**src/rtl/usb_in_ep_sched.sv**
```systemverilog
// usb_in_ep_sched: shares the controller IN tx port between NUM_EP bulk IN
// endpoint FWFT FIFOs (endpoints 1..NUM_EP).
// Ports:
//   clk_i, rst_n_i (async active-low), busreset_i (sync clear)
//   highspeed_i          selects MAX_PKT_HS / MAX_PKT_FS
//   endpt_i, txact_i, txpop_i, txpktfin_i   controller tx request side
//   txdat_o, txval_o, txdat_len_o, txcork_o controller tx response side
//   ep_level_i, ep_data_i, ep_pop_o         per-endpoint FIFO side
//   underrun_o (sticky), abort_o (pulse)    error flags
// Optional: define USB_IN_ZLP_EN to send a zero-length packet after a
// max-size packet that empties its FIFO.
module usb_in_ep_sched #(
  parameter int NUM_EP     = 3,
  parameter int MAX_PKT_HS = 512,
  parameter int MAX_PKT_FS = 64,
  parameter int LEN_W      = 12
) (
  input  logic                    clk_i,
  input  logic                    rst_n_i,
  input  logic                    busreset_i,
  input  logic                    highspeed_i,
  input  logic [3:0]              endpt_i,
  input  logic                    txact_i,
  input  logic                    txpop_i,
  input  logic                    txpktfin_i,
  output logic [7:0]              txdat_o,
  output logic                    txval_o,
  output logic [LEN_W-1:0]        txdat_len_o,
  output logic                    txcork_o,
  input  logic [NUM_EP*LEN_W-1:0] ep_level_i,
  input  logic [NUM_EP*8-1:0]     ep_data_i,
  output logic [NUM_EP-1:0]       ep_pop_o,
  output logic                    underrun_o,
  output logic                    abort_o
);

  typedef enum logic [1:0] {
    IDLE,
    SEND,
    DONE
  } state_t;

  state_t state, state_nxt;

  logic [2:0]       sel_ep;
  logic             sel_vld;
  logic [LEN_W-1:0] rem;
  logic [LEN_W-1:0] rem_nxt;
  logic [LEN_W-1:0] len_q;
  logic             cork_q;
  logic             underrun_q;
  logic             abort_q;
  logic             abort_nxt;
  logic             txact_d;
  logic [NUM_EP-1:0] zlp_pending;

  logic             ep_vld;
  logic [2:0]       ep_idx;
  logic [LEN_W-1:0] maxpkt;
  logic [LEN_W-1:0] cur_level;
  logic [LEN_W-1:0] cur_len;
  logic             cur_zlp;
  logic             cur_cork;
  logic [7:0]       sel_data;
  logic             in_send;
  logic             do_pop;
  logic             txact_rise;

  assign maxpkt = highspeed_i ? LEN_W'(MAX_PKT_HS)
                              : LEN_W'(MAX_PKT_FS);

  assign ep_vld = (endpt_i != 4'd0) &&
                  (endpt_i <= 4'(NUM_EP));
  assign ep_idx = endpt_i[2:0] - 3'd1;

  always_comb begin
    cur_level = '0;
    cur_zlp   = 1'b0;
    sel_data  = '0;
    for (int i = 0; i < NUM_EP; i++) begin
      if (ep_vld && ep_idx == 3'(i)) begin
        cur_level = ep_level_i[i*LEN_W +: LEN_W];
        cur_zlp   = zlp_pending[i];
      end
      if (sel_vld && sel_ep == 3'(i)) begin
        sel_data = ep_data_i[i*8 +: 8];
      end
    end
  end

  // Saturate only for the length compare; the FIFO level is untouched.
  assign cur_len  = (cur_level > maxpkt) ? maxpkt : cur_level;
  assign cur_cork = ep_vld ? ((cur_level == '0) && !cur_zlp)
                           : 1'b1;

  assign in_send    = (state == SEND);
  assign do_pop     = in_send && txpop_i && (rem != '0);
  assign rem_nxt    = do_pop ? rem - 1'b1 : rem;
  assign txact_rise = txact_i && !txact_d;

  always_comb begin
    state_nxt = state;
    abort_nxt = 1'b0;
    unique case (state)
      IDLE: begin
        if (txact_rise) state_nxt = SEND;
      end
      SEND: begin
        // pktfin wins over a simultaneous txact fall
        if (txpktfin_i) begin
          state_nxt = DONE;
        end else if (!txact_i) begin
          state_nxt = IDLE;
          abort_nxt = (rem_nxt != '0);
        end
      end
      DONE: begin
        if (!txact_i) state_nxt = IDLE;
      end
      default: state_nxt = IDLE;
    endcase
  end

  always_comb begin
    ep_pop_o = '0;
    for (int i = 0; i < NUM_EP; i++) begin
      ep_pop_o[i] = do_pop && sel_vld &&
                    (sel_ep == 3'(i));
    end
  end

  assign txdat_o     = in_send ? sel_data : 8'h00;
  assign txval_o     = in_send && (rem != '0);
  assign txdat_len_o = len_q;
  assign txcork_o    = cork_q;
  assign underrun_o  = underrun_q;
  assign abort_o     = abort_q;

  // Tracks txact even through bus reset so a rise seen during
  // bus reset is swallowed rather than replayed afterwards.
  always_ff @(posedge clk_i or negedge rst_n_i) begin
    if (!rst_n_i) txact_d <= 1'b0;
    else          txact_d <= txact_i;
  end

  always_ff @(posedge clk_i or negedge rst_n_i) begin
    if (!rst_n_i) begin
      state      <= IDLE;
      sel_ep     <= '0;
      sel_vld    <= 1'b0;
      rem        <= '0;
      len_q      <= '0;
      cork_q     <= 1'b1;
      underrun_q <= 1'b0;
      abort_q    <= 1'b0;
    end else if (busreset_i) begin
      state      <= IDLE;
      sel_ep     <= '0;
      sel_vld    <= 1'b0;
      rem        <= '0;
      len_q      <= '0;
      cork_q     <= 1'b1;
      underrun_q <= 1'b0;
      abort_q    <= 1'b0;
    end else begin
      state   <= state_nxt;
      abort_q <= abort_nxt;
      if (in_send) rem <= rem_nxt;
      if (in_send && txpop_i && rem == '0)
        underrun_q <= 1'b1;
      if (state == IDLE) begin
        len_q  <= cur_len;
        cork_q <= cur_cork;
        if (txact_rise) begin
          sel_ep  <= ep_idx;
          sel_vld <= ep_vld;
          rem     <= cur_len;
        end
      end
    end
  end

`ifdef USB_IN_ZLP_EN
  logic [LEN_W-1:0] lock_len;
  logic [LEN_W-1:0] sel_level;
  logic             zlp_set;

  always_comb begin
    sel_level = '0;
    for (int i = 0; i < NUM_EP; i++) begin
      if (sel_vld && sel_ep == 3'(i))
        sel_level = ep_level_i[i*LEN_W +: LEN_W];
    end
  end

  // A full packet that drained the FIFO needs a ZLP terminator;
  // any other completed packet (including the ZLP) clears it.
  assign zlp_set = (lock_len == maxpkt) &&
                   (sel_level == '0);

  always_ff @(posedge clk_i or negedge rst_n_i) begin
    if (!rst_n_i) begin
      lock_len    <= '0;
      zlp_pending <= '0;
    end else if (busreset_i) begin
      lock_len    <= '0;
      zlp_pending <= '0;
    end else begin
      if (state == IDLE && txact_rise)
        lock_len <= cur_len;
      if (state == DONE && sel_vld) begin
        for (int i = 0; i < NUM_EP; i++) begin
          if (sel_ep == 3'(i))
            zlp_pending[i] <= zlp_set;
        end
      end
    end
  end
`else
  assign zlp_pending = '0;
`endif

endmodule

```
**config.mk**
```make
export PLATFORM = asap7
export DESIGN_NAME = usb_in_ep_sched
export DESIGN_NICKNAME = d
export VERILOG_FILES = /design/src/rtl/usb_in_ep_sched.sv
export SDC_FILE = /design/constraint.sdc
export NUM_CORES = 1
export LEC_CHECK = 0
export ABC_AREA = 1
export ABC_CLOCK_PERIOD_IN_PS = 220
export BUFFER_PORTS_ARGS = -buffer_cell BUFx4_ASAP7_75t_R
export CORE_MARGIN = 1
export CORE_UTILIZATION = 47
export CORNER = BC
export CTS_CLUSTER_SIZE = 16
export DETAILED_ROUTE_END_ITERATION = 7
export GPL_TIMING_DRIVEN = 0
export PLACE_DENSITY = 0.89
export SYNTH_ARGS = -nofsm -noshare
export SYNTH_HDL_FRONTEND = slang
export SYNTH_SLANG_ARGS = --single-unit
```
**constraint.sdc**
```tcl
# times in ps, capacitances in fF
create_clock -name clk_i -period 220 [get_ports clk_i]
set_clock_uncertainty 15 [all_clocks]
set_input_delay 33 -clock clk_i [delete_from_list [all_inputs] [get_ports clk_i]]
set_output_delay 33 -clock clk_i [all_outputs]
set_load 0.5 [all_outputs]
```
==> After elaboration in Yosys (flattened, before gate mapping) <==
Cells that the tools add are included.
{ "word_totals": {"wordCells": 85, "ff_bits": 34, "out_inout_bits": 27} }
{ "classes": {"n_reduce_logical": 29, "eq_ne": 7, "n_mux": 36, "magnitude_cmp": 2, "addsub": 2} }
{ "ops": {"columns": ["op", "count"], "rows": [
  ["two-way mux 12 bit", 11],
  ["two-way mux 8 bit", 4],
  ["logical NOT 12 bit", 2],
  ["nonzero test 12 bit", 2],
  ["logical AND 1 bit", 16],
  ["> comparator 12 x 10 -> 1 bit", 1],
  ["two-way mux 1 bit", 12],
  ["subtractor 12 x 1 -> 12 bit, second input constant", 1],
  ["two-way mux 10 bit", 1],
  ["two-way mux 3 bit", 3],
  ["two-way mux 2 bit", 4],
  ["== test 3 x 1 -> 1 bit, second input constant", 2],
  ["== test 3 x 2 -> 1 bit, second input constant", 2],
  ["logical NOT 3 bit", 2],
  ["case mux 2 bit (3 select lines)", 1],
  ["nonzero test 2 bit", 3],
  ["less-or-equal comparator 4 x 2 -> 1 bit, second input constant", 1],
  ["nonzero test 4 bit", 1],
  ["inequality test 3 bit, second input constant", 1],
  ["subtractor 3 x 1 -> 3 bit, second input constant", 1],
  ["== test 2 x 1 -> 1 bit, second input constant", 1],
  ["== test 2 bit, second input constant", 1],
  ["logical NOT 2 bit", 1],
  ["AND reduction 2 bit", 1],
  ["logical NOT 1 bit", 1]
]} }

==> Longest topological paths before layout <==
Gate-level depths: netlist of run 1.
{ "logic_depth": {"depth_word": 11, "mapped_depth": 13, "ltp_nobuf": 12} }

==> Least setup slack after synthesis of run 1 <==
OpenSTA, ideal clock, no wires.
{ "synth_path": {"path_type": "reg2reg", "start": "reg rem[1]", "end": "reg abort_q (netlist: abort_o)", "path_stages_with_launch": 10, "path_slack_ps": -25.5, "setup_ps": 15.1, "n_path_buf": 1, "arrival_time_ps": 215.4, "path_cell_list": "DFFASRHQNx1 > AND4x1 > NAND2x1 > OAI21x1 > BUFx2 > NOR2x1 > NAND3x1 > OR2x2 > AOI21x1 > AOI21x1"} }
{ "synth_between": {"elab_chain_len": 8, "word_cells_on_any_way": 9, "classes_between": "add/sub (1); mux (5); reduce/logical (3)"} }
{ "synth_lines": {"columns": ["element", "line_no", "rtl"], "rows": [
  ["from (decl)", "47", "logic [LEN_W-1:0] rem;"],
  ["from (signal assigned)", "168", "if (in_send) rem <= rem_nxt;"],
  ["from (signal assigned)", "177", "rem <= cur_len;"],
  ["parallel branches: the longest is 2 deep, another holds subtractor 12 x 1 -> 12 bit", null, null],
  ["two-way mux 12 bit *", "98", "assign rem_nxt = do_pop ? rem - 1'b1 : rem;"],
  ["nonzero test 12 bit *", "114", "abort_nxt = (rem_nxt != '0);"],
  ["two-way mux 1 bit *", "112", "end else if (!txact_i) begin"],
  ["two-way mux 1 bit *", "110", "if (txpktfin_i) begin"],
  ["two-way mux 1 bit *", "104", "unique case (state)"],
  ["two-way mux 1 bit *", "156", "end else if (busreset_i) begin"],
  ["to (signal assigned)", "167", "abort_q <= abort_nxt;"],
  ["to (decl)", "52", "logic abort_q;"]
]} }
Every way passes the cells marked *.
A chain may end at the register's enable or synchronous reset.

==> Worst setup path after layout of run 1 <==
{ "layout_path": {"start": "reg sel_ep[2]", "end": "out txdat_o[3]"} }
{ "layout_between": {"elab_chain_len": 6, "word_cells_on_any_way": 10, "classes_between": "eq/ne (2); mux (4); reduce/logical (4)"} }
{ "layout_lines": {"columns": ["element", "line_no", "rtl"], "rows": [
  ["from (decl)", "45", "logic [2:0] sel_ep;"],
  ["from (signal assigned)", "175", "sel_ep <= ep_idx;"],
  ["logical NOT 3 bit", "85", "if (sel_vld && sel_ep == 3'(i)) begin"],
  ["logical AND 1 bit", "85", null],
  ["two-way mux 8 bit (2 in series)", "85", null],
  ["two-way mux 8 bit *", "85", null],
  ["two-way mux 8 bit *", "132", "assign txdat_o = in_send ? sel_data : 8'h00;"],
  ["to (decl)", "26", "output logic [7:0] txdat_o,"]
]} }
Every way passes the cells marked *; elsewhere a longest branch is shown, timed or not.

==> results of run 1 <==
==> state kept, by name, summed over array words and instances (netlist names) <==
| name | cells |
|---|---|
| state | 2 |
| rem | 12 |
| txcork_o | 1 |
| abort_o | 1 |
| sel_ep | 3 |
| txact_d | 1 |
| sel_vld | 1 |
| underrun_o | 1 |
| txdat_len_o | 10 |
==> worst min path at each step <==
| stage | endpoint | cells past startpoint | from |
|---|---|---|---|
| final | abort_o | 3 | txpktfin_i |
| after global routing | abort_o | 3 | txpktfin_i |
| after CTS | rem[10] | 2 | rst_n_i |
| after detailed placement | sel_vld | 1 | sel_vld |
| after global placement | sel_vld | 1 | sel_vld |
| after floorplan | txcork_o | 0 | rst_n_i |
==> Yosys cell counts (all sizes together) <==
library cell / count
TIEHI: 1
OR2: 3
XOR2: 4
AND4: 7
OAI22: 8
AND3: 17
AO32: 11
INV: 51
AO21: 11
OAI21: 18
NAND3: 32
OA211: 2
AO22: 6
DFFASRHQN: 32
OA21: 7
BUF: 10
AOI21: 10
XNOR2: 3
OR3: 1
NOR2: 29
AND2: 14
NOR3: 2
OR5: 2
NAND2: 31
TIELO: 1
==> area by class of cell <==
type                       count  area [sq um]  share of cell area, %
inverter                      51         2.406                  3.862
timing repair buffer         147         14.94                  23.99
buffer                        10         1.604                  2.575
tap                           68         1.983                  3.184
sequential                    32         12.13                  19.48
clock buffer                   7        0.7144                  1.147
tie                           34         1.487                  2.388
multi-input combinational    220         27.02                  43.38
==> power groups by stage <==
stage                     logic (mW)  registers, mW  clock network [mW]
after floorplan                0.186          0.170                   0
after global routing           0.351          0.161               0.151
after global placement         0.263          0.171                   0
final                          0.340          0.161               0.148
after CTS                      0.313          0.161               0.144
after detailed placement       0.266          0.172                   0
==> critical path, delay by kind of cell (launching register included) <==
family	cells	cell delay [ps]
buffers and inverters	3	38
and+or+nand+nor	1	26
AOI/OAI and AO/OA	2	41
DFF	1	51
==> logic make-up (layout without fill, tap and decap cells) <==
kind of cell,after synthesis,in the layout
xor+xnor,7,7
flops,32,32
compound gates,73,73
buf+inv,61,215
other cells,2,34
simple gates,138,140
==> through the flow <==
step | setup slack [ps] | util, % | std cells
2_1_floorplan | -15.91 | - | 345
3_3_place_gp | -49.90 | 63.42 | 506
3_5_place_dp | -53.29 | 63.42 | 506
4_1_cts | -21.19 | 69.27 | 549
5_1_grt | -27.79 | 73.05 | 569
6_report | -23.31 | 73.05 | 569
==> routing by layer <==
metal  routed length, um  share of wire, %
M4                   139                13
M2                   312                29
M3                   575                54
M7                     0                 0
M6                     0                 0
M5                    33               3.1
==> timing repair <==
item	4_1_cts	5_1_grt
endpoints found under the setup margin	31	26
resized for setup	35	31
hold endpoints to repair	36	6
pin swaps	19	38
setup buffers	28	16
gates cloned	4	1
hold buffers	4	3
==> impl_metrics.env, run 1 <==
export IMPL_drt_first_pass_iters=4
export IMPL_use_m4_pct=4.337
export IMPL_grt_overflow=0
export IMPL_total_power_mw=0.6483
export IMPL_viasPerCell=6.353
export IMPL_arrival_ps=195
export IMPL_cts_tree="done"
export IMPL_cp_slowest_cell="DFFASRHQNx1"
export IMPL_synth_compound_area_share_pct=20.66
export IMPL_nets=572
export IMPL_violations="negative setup slack"
export IMPL_dp_hpwl_um=776
export IMPL_r2r_end="abort_o"
export IMPL_combPwrFrac_pct=52.4
export IMPL_synth_fa_ha_area_share_pct=0
export IMPL_cp_common_cell="BUFx6f"
export IMPL_vias=3615
export IMPL_wl_per_cell_um=1.863
export IMPL_hp_class="input pin to register"
export IMPL_path_clk_slew_ps=23
export IMPL_cts_buffer_depth=2
export IMPL_clkSinkCount=32
export IMPL_cp_end_kind="output pin"
export IMPL_m2_usage_pct=18.76
export IMPL_syn_area_per_cell_sq_um=0.1303
export IMPL_synth_xor_area_share_pct=2.753
export IMPL_tightest_slew_ps=65.35
export IMPL_htreeDepth=2
export IMPL_routed_wl_mm=1.060
export IMPL_finalSetupViolCount=15
export IMPL_synthSimpleGateAreaFrac_pct=37.97
export IMPL_grt_max_degree=33
export IMPL_core_sq_um=85.26
export IMPL_synth_distinct_cells=35
export IMPL_p_leak_nw=41.32
export IMPL_cts_made_buffers=5
export IMPL_gr_usage_m3_pct=22.69
export IMPL_drive_gt1_share_pct=47.50
export IMPL_root_buffer="BUFx2"
export IMPL_die_y_um=11.31
export IMPL_synth_area_top_cells="DFFASRHQNx1 30%, NAND3x1 12%, NAND2x1 6.0%"
export IMPL_status="complete, but fails checks"
export IMPL_grt_pass1_wl_mm=1.621
export IMPL_cap_violations=0
export IMPL_yosysTopAreaCell="DFFASRHQNx1"
export IMPL_finalSetupTns_ps=-226.1
export IMPL_io_buffers=93
export IMPL_mostFrequentLayoutCells="78 x BUFx4, 45 x INVx1, 42 x BUFx3"
export IMPL_endpoint="txdat_o[3]"
export IMPL_worst_setup_path_type="register to output pin"
export IMPL_seqPwrFrac_pct=24.8
export IMPL_slew_violations=0
export IMPL_detail_route_antenna_nets=0
export IMPL_rows=34
export IMPL_worstSkewPairLatency_ps=38
export IMPL_worstPathRequired_ps=172
export IMPL_syn_area_sq_um=40.78
export IMPL_diodes=0
export IMPL_rrSetupSlack_ps=-10
export IMPL_synth_top_area_share_pct=29.75
export IMPL_layout_setup_ws_ps=-23.31
export IMPL_fin_area_sq_um=62.29
export IMPL_syn_inst=313
export IMPL_post_route_period_util_pct=110.6
export IMPL_yosysWarningCount=1
export IMPL_grt_busiest_layer="M3"
export IMPL_ir_drop_mv=3.330
export IMPL_rsz0062_at_grt="yes"
export IMPL_hold_violations=0
export IMPL_reg2reg_depth=12
export IMPL_ys_seq_area_share_pct=29.75
export IMPL_nFillCells=362
export IMPL_hold_ws_ps=2.862
export IMPL_intPower_mw=0.3892
export IMPL_track_usage_pct=9.858
export IMPL_p_sw_share_pct=39.97
export IMPL_die_area_sq_um=128.0
export IMPL_slew_headroom_pct=79.58
export IMPL_power_switching_mw=0.2591
export IMPL_layout_commonest_cell="BUFx4"
export IMPL_grt_pass1_vias=3581
export IMPL_reg2reg_from="rem[6]"
export IMPL_dieWidth_um=11.31
export IMPL_synth_comb_area_leader="simple AND/OR/NAND/NOR gates"
export IMPL_drtIter0Drc=55
export IMPL_crit_start="sel_ep[2]"
export IMPL_p_per_area_mw_per_mm2=10410
export IMPL_area_growth_pct=52.74
export IMPL_initial_utilization_pct=47.83
export IMPL_cp_cell_sequence="AND3x4, BUFx6f, BUFx6f, AO32x1, OA21x2, BUFx6f"
export IMPL_max_freq_ghz=4.110
export IMPL_crit_path_max_fanout=5
export IMPL_start_kind="register"
export IMPL_period_needed_ps=243.3
export IMPL_io_pins=98
export IMPL_ys_ff_latch=32
export IMPL_postPlaceCellArea_sq_um=54.08
export IMPL_slowest_delay_ps=51
export IMPL_gp_congestion=0.5660
export IMPL_remaining_drc_errors=0
export IMPL_clkPwrFrac_pct=22.8
Note: power is estimated with default switching activity, not from simulation.
==> run 2, diff against run 1 <==
Settings changed: ABC_AREA 1 to unset, PLACE_DENSITY 0.89 to 0.91.
==> impl_metrics.env, run 2 <==
export IMPL_status="complete, but fails checks"
export IMPL_violations="negative hold slack, negative setup slack"
export IMPL_viasPerCell=6.469
export IMPL_r2r_end="rem[7]"
export IMPL_ys_ff_latch=32
export IMPL_hold_ws_ps=-0.1809
export IMPL_io_buffers=94
export IMPL_grt_pass1_vias=3099
export IMPL_slowest_delay_ps=47
export IMPL_ys_async_sr_fraction_pct=100.0
export IMPL_start_kind="register"
export IMPL_largest_register="rem"
export IMPL_rrSetupSlack_ps=-16
export IMPL_syn_area_sq_um=35.82
export IMPL_period_needed_ps=239.2
export IMPL_reg2reg_from="rem[1]"
export IMPL_remaining_drc_errors=0
export IMPL_worstSkewPairLatency_ps=37
export IMPL_nFillCells=371
export IMPL_arrival_ps=191
export IMPL_drive_gt1_share_pct=59.04
export IMPL_die_y_um=10.73
export IMPL_largest_reg_flops=12
export IMPL_cap_violations=0
export IMPL_crit_family="simple AND/OR/NAND/NOR gates"
export IMPL_syn_area_per_cell_sq_um=0.1307
export IMPL_layout_setup_ws_ps=-19.22
export IMPL_gp_congestion=0.5375
export IMPL_drt_first_pass_iters=3
export IMPL_track_usage_pct=9.655
export IMPL_dieWidth_um=10.73
export IMPL_finalSetupViolCount=19
export IMPL_cts_buffer_depth=2
export IMPL_crit_path_max_fanout=4
export IMPL_area_growth_pct=52.79
export IMPL_synth_top_area_share_pct=33.86
export IMPL_wl_per_cell_um=1.828
export IMPL_mostFrequentLayoutCells="79 x BUFx4, 32 x DFFASRHQNx1, 32 x TIEHIx1"
export IMPL_initial_utilization_pct=47.69
export IMPL_p_leak_nw=37.57
export IMPL_clkSinkCount=32
export IMPL_htreeDepth=2
export IMPL_rows=32
export IMPL_die_area_sq_um=115.1
export IMPL_yosysTopAreaCell="DFFASRHQNx1"
export IMPL_synth_most_common_cell="AND2x2"
export IMPL_max_freq_ghz=4.180
export IMPL_vias=3241
export IMPL_cp_end_kind="output pin"
export IMPL_worstPathRequired_ps=172
export IMPL_nets=507
export IMPL_slew_headroom_pct=79.96
export IMPL_rsz0062_at_grt="yes"
export IMPL_core_sq_um=75.12
export IMPL_syn_inst=274
export IMPL_cts_tree="done"
export IMPL_synthFlopType="DFFASRHQNx1"
export IMPL_ir_drop_mv=3.238
export IMPL_cp_slowest_cell="DFFASRHQNx1"
export IMPL_ys_seq_area_share_pct=33.86
export IMPL_worst_setup_path_type="register to output pin"
export IMPL_cts_made_buffers=5
export IMPL_path_clk_slew_ps=21
export IMPL_synth_distinct_cells=33
export IMPL_grt_max_degree=33
export IMPL_p_per_area_mw_per_mm2=9966
export IMPL_slew_violations=0
export IMPL_cp_cell_sequence="AND5x2, AND4x2, NOR2x2, AND2x2, BUFx6f"
export IMPL_reg2reg_depth=8
export IMPL_grt_overflow=0
export IMPL_io_pins=98
export IMPL_dp_hpwl_um=679.1
export IMPL_root_buffer="BUFx2"
export IMPL_post_route_period_util_pct=108.7
export IMPL_detail_route_antenna_nets=0
export IMPL_hold_violations=1
export IMPL_hp_class="input pin to asynchronous set/reset pin"
export IMPL_routed_wl_um=916
export IMPL_tightest_slew_ps=64.13
export IMPL_final_util_pct=72.86
export IMPL_diodes=0
export IMPL_stdcell_count=501
export IMPL_grt_pass1_wl_mm=1.444
export IMPL_placed_cells=464
export IMPL_drtIter0Drc=75
export IMPL_yosysWarningCount=1
export IMPL_synth_top_cells_by_count="37 x AND2x2, 32 x DFFASRHQNx1, 26 x INVx1, 21 x AND3x1, 17 x AND4x1"
export IMPL_critical_path_buf_inv_count=1
export IMPL_layout_commonest_cell="BUFx4"
export IMPL_synth_area_top_cells="DFFASRHQNx1 34%, AND2x2 9.0%, AND3x1 5.1%"
## run 2: cell count changes in the layout (fill, tap and decap cells not counted), sizes merged, moves of 13 or more
cell   delta
INV      -24
NAND2    -23
OAI21    -18
AND2     +23
NAND3    -32
BUF      -19
NOR2     -13
## run 2: metal layers
| layer | part of all wire, % | wire length (um) | up-vias | track usage [%] |
|---|---|---|---|---|
| M2 | 34 | 310 | 1728 | 20.95 |
| M7 | 0 | 0 | - | 0 |
| M4 | 14 | 124 | 27 | 4.125 |
| M5 | 2.6 | 24 | 0 | 2.050 |
| M1 | - | - | 1273 | - |
| M6 | 0 | 0 | 0 | 0 |
| M3 | 50 | 457 | 213 | 20.01 |
## run 2: logic make-up after synthesis
family	Yosys count	share of synthesized area, %
AO/OA/AOI/OAI	70	24.46
buffers and inverters	43	7.123
AND/OR/NAND/NOR	118	30.24
XOR/XNOR	9	4.070
flip-flops	32	33.86
other	2	0.2442
## run 2: final cells by class
cell class / count / area (sq um) / area share (%)
multi-input cells: 199 / 22.76 / 41.58
repair buffers: 122 / 12.80 / 23.39
flip-flops and latches: 32 / 12.13 / 22.16
well taps: 64 / 1.866 / 3.410
tie cells: 34 / 1.487 / 2.717
plain buffers: 15 / 1.385 / 2.531
inverters: 27 / 1.298 / 2.371
clock buffers: 8 / 1.006 / 1.838
## run 2: worst max path at each step
stage,cells past startpoint,to,slack (ps),from
2_1_floorplan,7,rem[7],-10,rem[0]
3_3_place_gp,10,rem[4],-42,endpt_i[1]
3_5_place_dp,10,rem[4],-43,endpt_i[1]
4_1_cts,6,txdat_o[0],-19,sel_vld
5_1_grt,5,ep_pop_o[1],-25,rem[0]
6_report,5,ep_pop_o[1],-19,rem[1]
## run 2: repair_timing
action                                 CTS  global route
gates resized for setup                 37            28
endpoints found under the hold margin   37             0
setup buffers                           17             4
setup endpoints to repair               30            29
cloned                                   4             0
pin swaps                               24            15
hold buffers                             5             0
## run 2: power breakdown
part | total, mW | internal [mW] | switching (mW)
Clock | 0.187 | 0.112 | 0.0751
Sequential | 0.148 | 0.142 | 0.00624
Combinational | 0.210 | 0.119 | 0.0914
Total | 0.545 | 0.373 | 0.173
## run 2: stage by stage
step | setup WS (ps) | cell area, sq um | hold slack, ps | TNS, ps | power, mW
floorplan | -10.29 | 37.40 | -7.792 | -86.58 | 0.2650
global placement | -41.67 | 48.86 | 22.36 | -641.7 | 0.3353
detailed placement | -42.98 | 48.86 | 22.98 | -675.6 | 0.3367
CTS | -18.68 | 53.41 | 1.133 | -266.8 | 0.5375
global route | -24.83 | 54.73 | 0.2375 | -385.9 | 0.5600
finish | -19.22 | 54.73 | -0.1809 | -282.4 | 0.5455
==> run 3, diff against run 2 <==
==> constraint.sdc (replaced) <==
# times in ps, capacitances in fF
create_clock -name clk_i -period 220 [get_ports clk_i]
set_clock_uncertainty 15 [all_clocks]
set_input_delay 44 -clock clk_i [delete_from_list [all_inputs] [get_ports clk_i]]
set_output_delay 44 -clock clk_i [all_outputs]
set_load 0.5 [all_outputs]
==> impl_metrics.env, run 3 (synthesis gave the netlist of run 2 again) <==
export IMPL_status="complete, but fails checks"
export IMPL_violations="negative setup slack"
export IMPL_wl_m2_um=293
export IMPL_worst_setup_path_type="register to output pin"
export IMPL_grt_overflow=0
export IMPL_grt_pass1_vias=3236
export IMPL_cts_made_buffers=5
export IMPL_die_area_sq_um=115.1
export IMPL_diodes=0
export IMPL_arrival_ps=192
export IMPL_max_freq_ghz=3.979
export IMPL_vias=3306
export IMPL_detail_route_antenna_nets=0
export IMPL_fin_area_sq_um=54.69
export IMPL_crit_start="sel_vld"
export IMPL_area_growth_pct=52.67
export IMPL_reg2reg_from="rem[2]"
export IMPL_rows=32
export IMPL_cp_cell_sequence="INVx1, AND2x4, AND3x4, AO222x2, AND2x2, BUFx6f"
export IMPL_period_needed_ps=251.3
export IMPL_grt_pass1_wl_mm=1.502
export IMPL_crit_path_max_fanout=8
export IMPL_mostFrequentLayoutCells="78 x BUFx4, 32 x AND2x2, 32 x DFFASRHQNx1, 32 x TIEHIx1, 30 x BUFx3"
export IMPL_rsz0062_at_grt="yes"
export IMPL_gp_congestion=0.5537
export IMPL_htreeDepth=2
export IMPL_layout_setup_ws_ps=-31.34
export IMPL_crit_family="simple AND/OR/NAND/NOR gates"
export IMPL_p_per_area_mw_per_mm2=9141
export IMPL_wl_m3_um=481
export IMPL_cp_end_kind="output pin"
export IMPL_clkSinkCount=32
export IMPL_worstPathRequired_ps=161
export IMPL_tightest_slew_ps=68.90
export IMPL_nets=513
export IMPL_cp_slowest_cell="DFFASRHQNx1"
export IMPL_largest_reg_flops=12
export IMPL_cts_buffer_depth=2
export IMPL_routed_wl_um=943
export IMPL_start_kind="register"
export IMPL_root_buffer="BUFx2"
export IMPL_largest_register="rem"
export IMPL_io_buffers=94
export IMPL_hp_class="input pin to register"
export IMPL_drive_gt1_share_pct=58.92
export IMPL_slew_violations=0
export IMPL_critical_path_buf_inv_count=2
export IMPL_remaining_drc_errors=0
export IMPL_worstSkewPairLatency_ps=37
export IMPL_p_leak_nw=37.01
export IMPL_wl_per_cell_um=1.860
export IMPL_cap_violations=0
export IMPL_layout_commonest_cell="BUFx4"
export IMPL_core_sq_um=75.12
export IMPL_path_clk_slew_ps=22
export IMPL_dieWidth_um=10.73
export IMPL_min_from="busreset_i"
export IMPL_postPlaceCellArea_sq_um=48.86
export IMPL_track_usage_pct=10.08
export IMPL_drtIter0Drc=104
export IMPL_initial_utilization_pct=47.69
export IMPL_m4_length_um=136
export IMPL_viasPerCell=6.521
export IMPL_grt_max_degree=33
export IMPL_slowest_delay_ps=45
export IMPL_slew_headroom_pct=78.47
export IMPL_cts_tree="done"
export IMPL_finalSetupViolCount=30
export IMPL_ir_drop_mv=3.102
export IMPL_final_util_pct=72.81
export IMPL_drt_first_pass_iters=2
export IMPL_post_route_period_util_pct=114.2
export IMPL_hold_violations=0
export IMPL_io_pins=98
export IMPL_dp_hpwl_um=689.9
export IMPL_die_y_um=10.73
-- run 3: cell types whose count changed in the layout (fill, tap and decap cells not counted), sizes merged --
cell / delta
BUF: +6
-- run 3: metal layers --
layer / share of wire [%] / vias to the layer above / GRT usage (%)
M5: 3.4 / 0 / 2.721
M6: 0 / 0 / 0
M7: 0 / - / 0
M4: 14 / 29 / 3.981
M2: 31 / 1757 / 20.33
M3: 51 / 235 / 22.00
M1: - / 1285 / -
-- run 3: area by class of cell --
| cell class | instances | area (sq um) |
|---|---|---|
| multi-input cells | 199 | 22.25 |
| fillers | 360 | 20.43 |
| repair buffers | 128 | 13.52 |
| flip-flops and latches | 32 | 12.13 |
| well taps | 64 | 1.866 |
| tie cells | 34 | 1.487 |
| plain buffers | 15 | 1.429 |
| inverters | 27 | 1.327 |
| clock buffers | 8 | 0.6853 |
-- run 3: worst paths after layout --
check | end | cells past startpoint | slack, ps
max | txdat_o[6] | 6 | -31
min | sel_vld | 2 | 6
max reg2reg | rem[7] | 8 | -20
min reg2reg | txdat_len_o[6] | 1 | 25
max in group asynchronous | txcork_o | 2 | 140
min in group asynchronous | txdat_len_o[3] | 2 | 10
-- run 3: power by group --
group          internal (mW)  leakage (nW)  total (mW)  switching (mW)
Clock                 0.0624         0.457       0.134          0.0719
Combinational          0.125          33.3       0.217          0.0922
Sequential             0.142          3.28       0.149         0.00632
-- run 3: stage by stage --
stage	hold WS [ps]	setup TNS [ps]	setup slack, ps	power [mW]	instances
after floorplan	3.208	-221.2	-17.89	0.2650	306
after global placement	22.41	-887.4	-53.17	0.3351	464
after detailed placement	22.49	-929.3	-54.57	0.3369	464
after CTS	1.317	-525.4	-31.73	0.4869	498
after global routing	4.137	-640.1	-38.41	0.5149	507
final	6.153	-483.2	-31.34	0.4999	507
-- run 3: repair_timing --
item                                    CTS  global route
gates cloned                              5             0
hold buffers                              1             1
setup buffers                            21             9
resized for setup                        48            12
endpoints found under the setup margin   32            31
pin swaps                                33            22
endpoints found under the hold margin     1             2
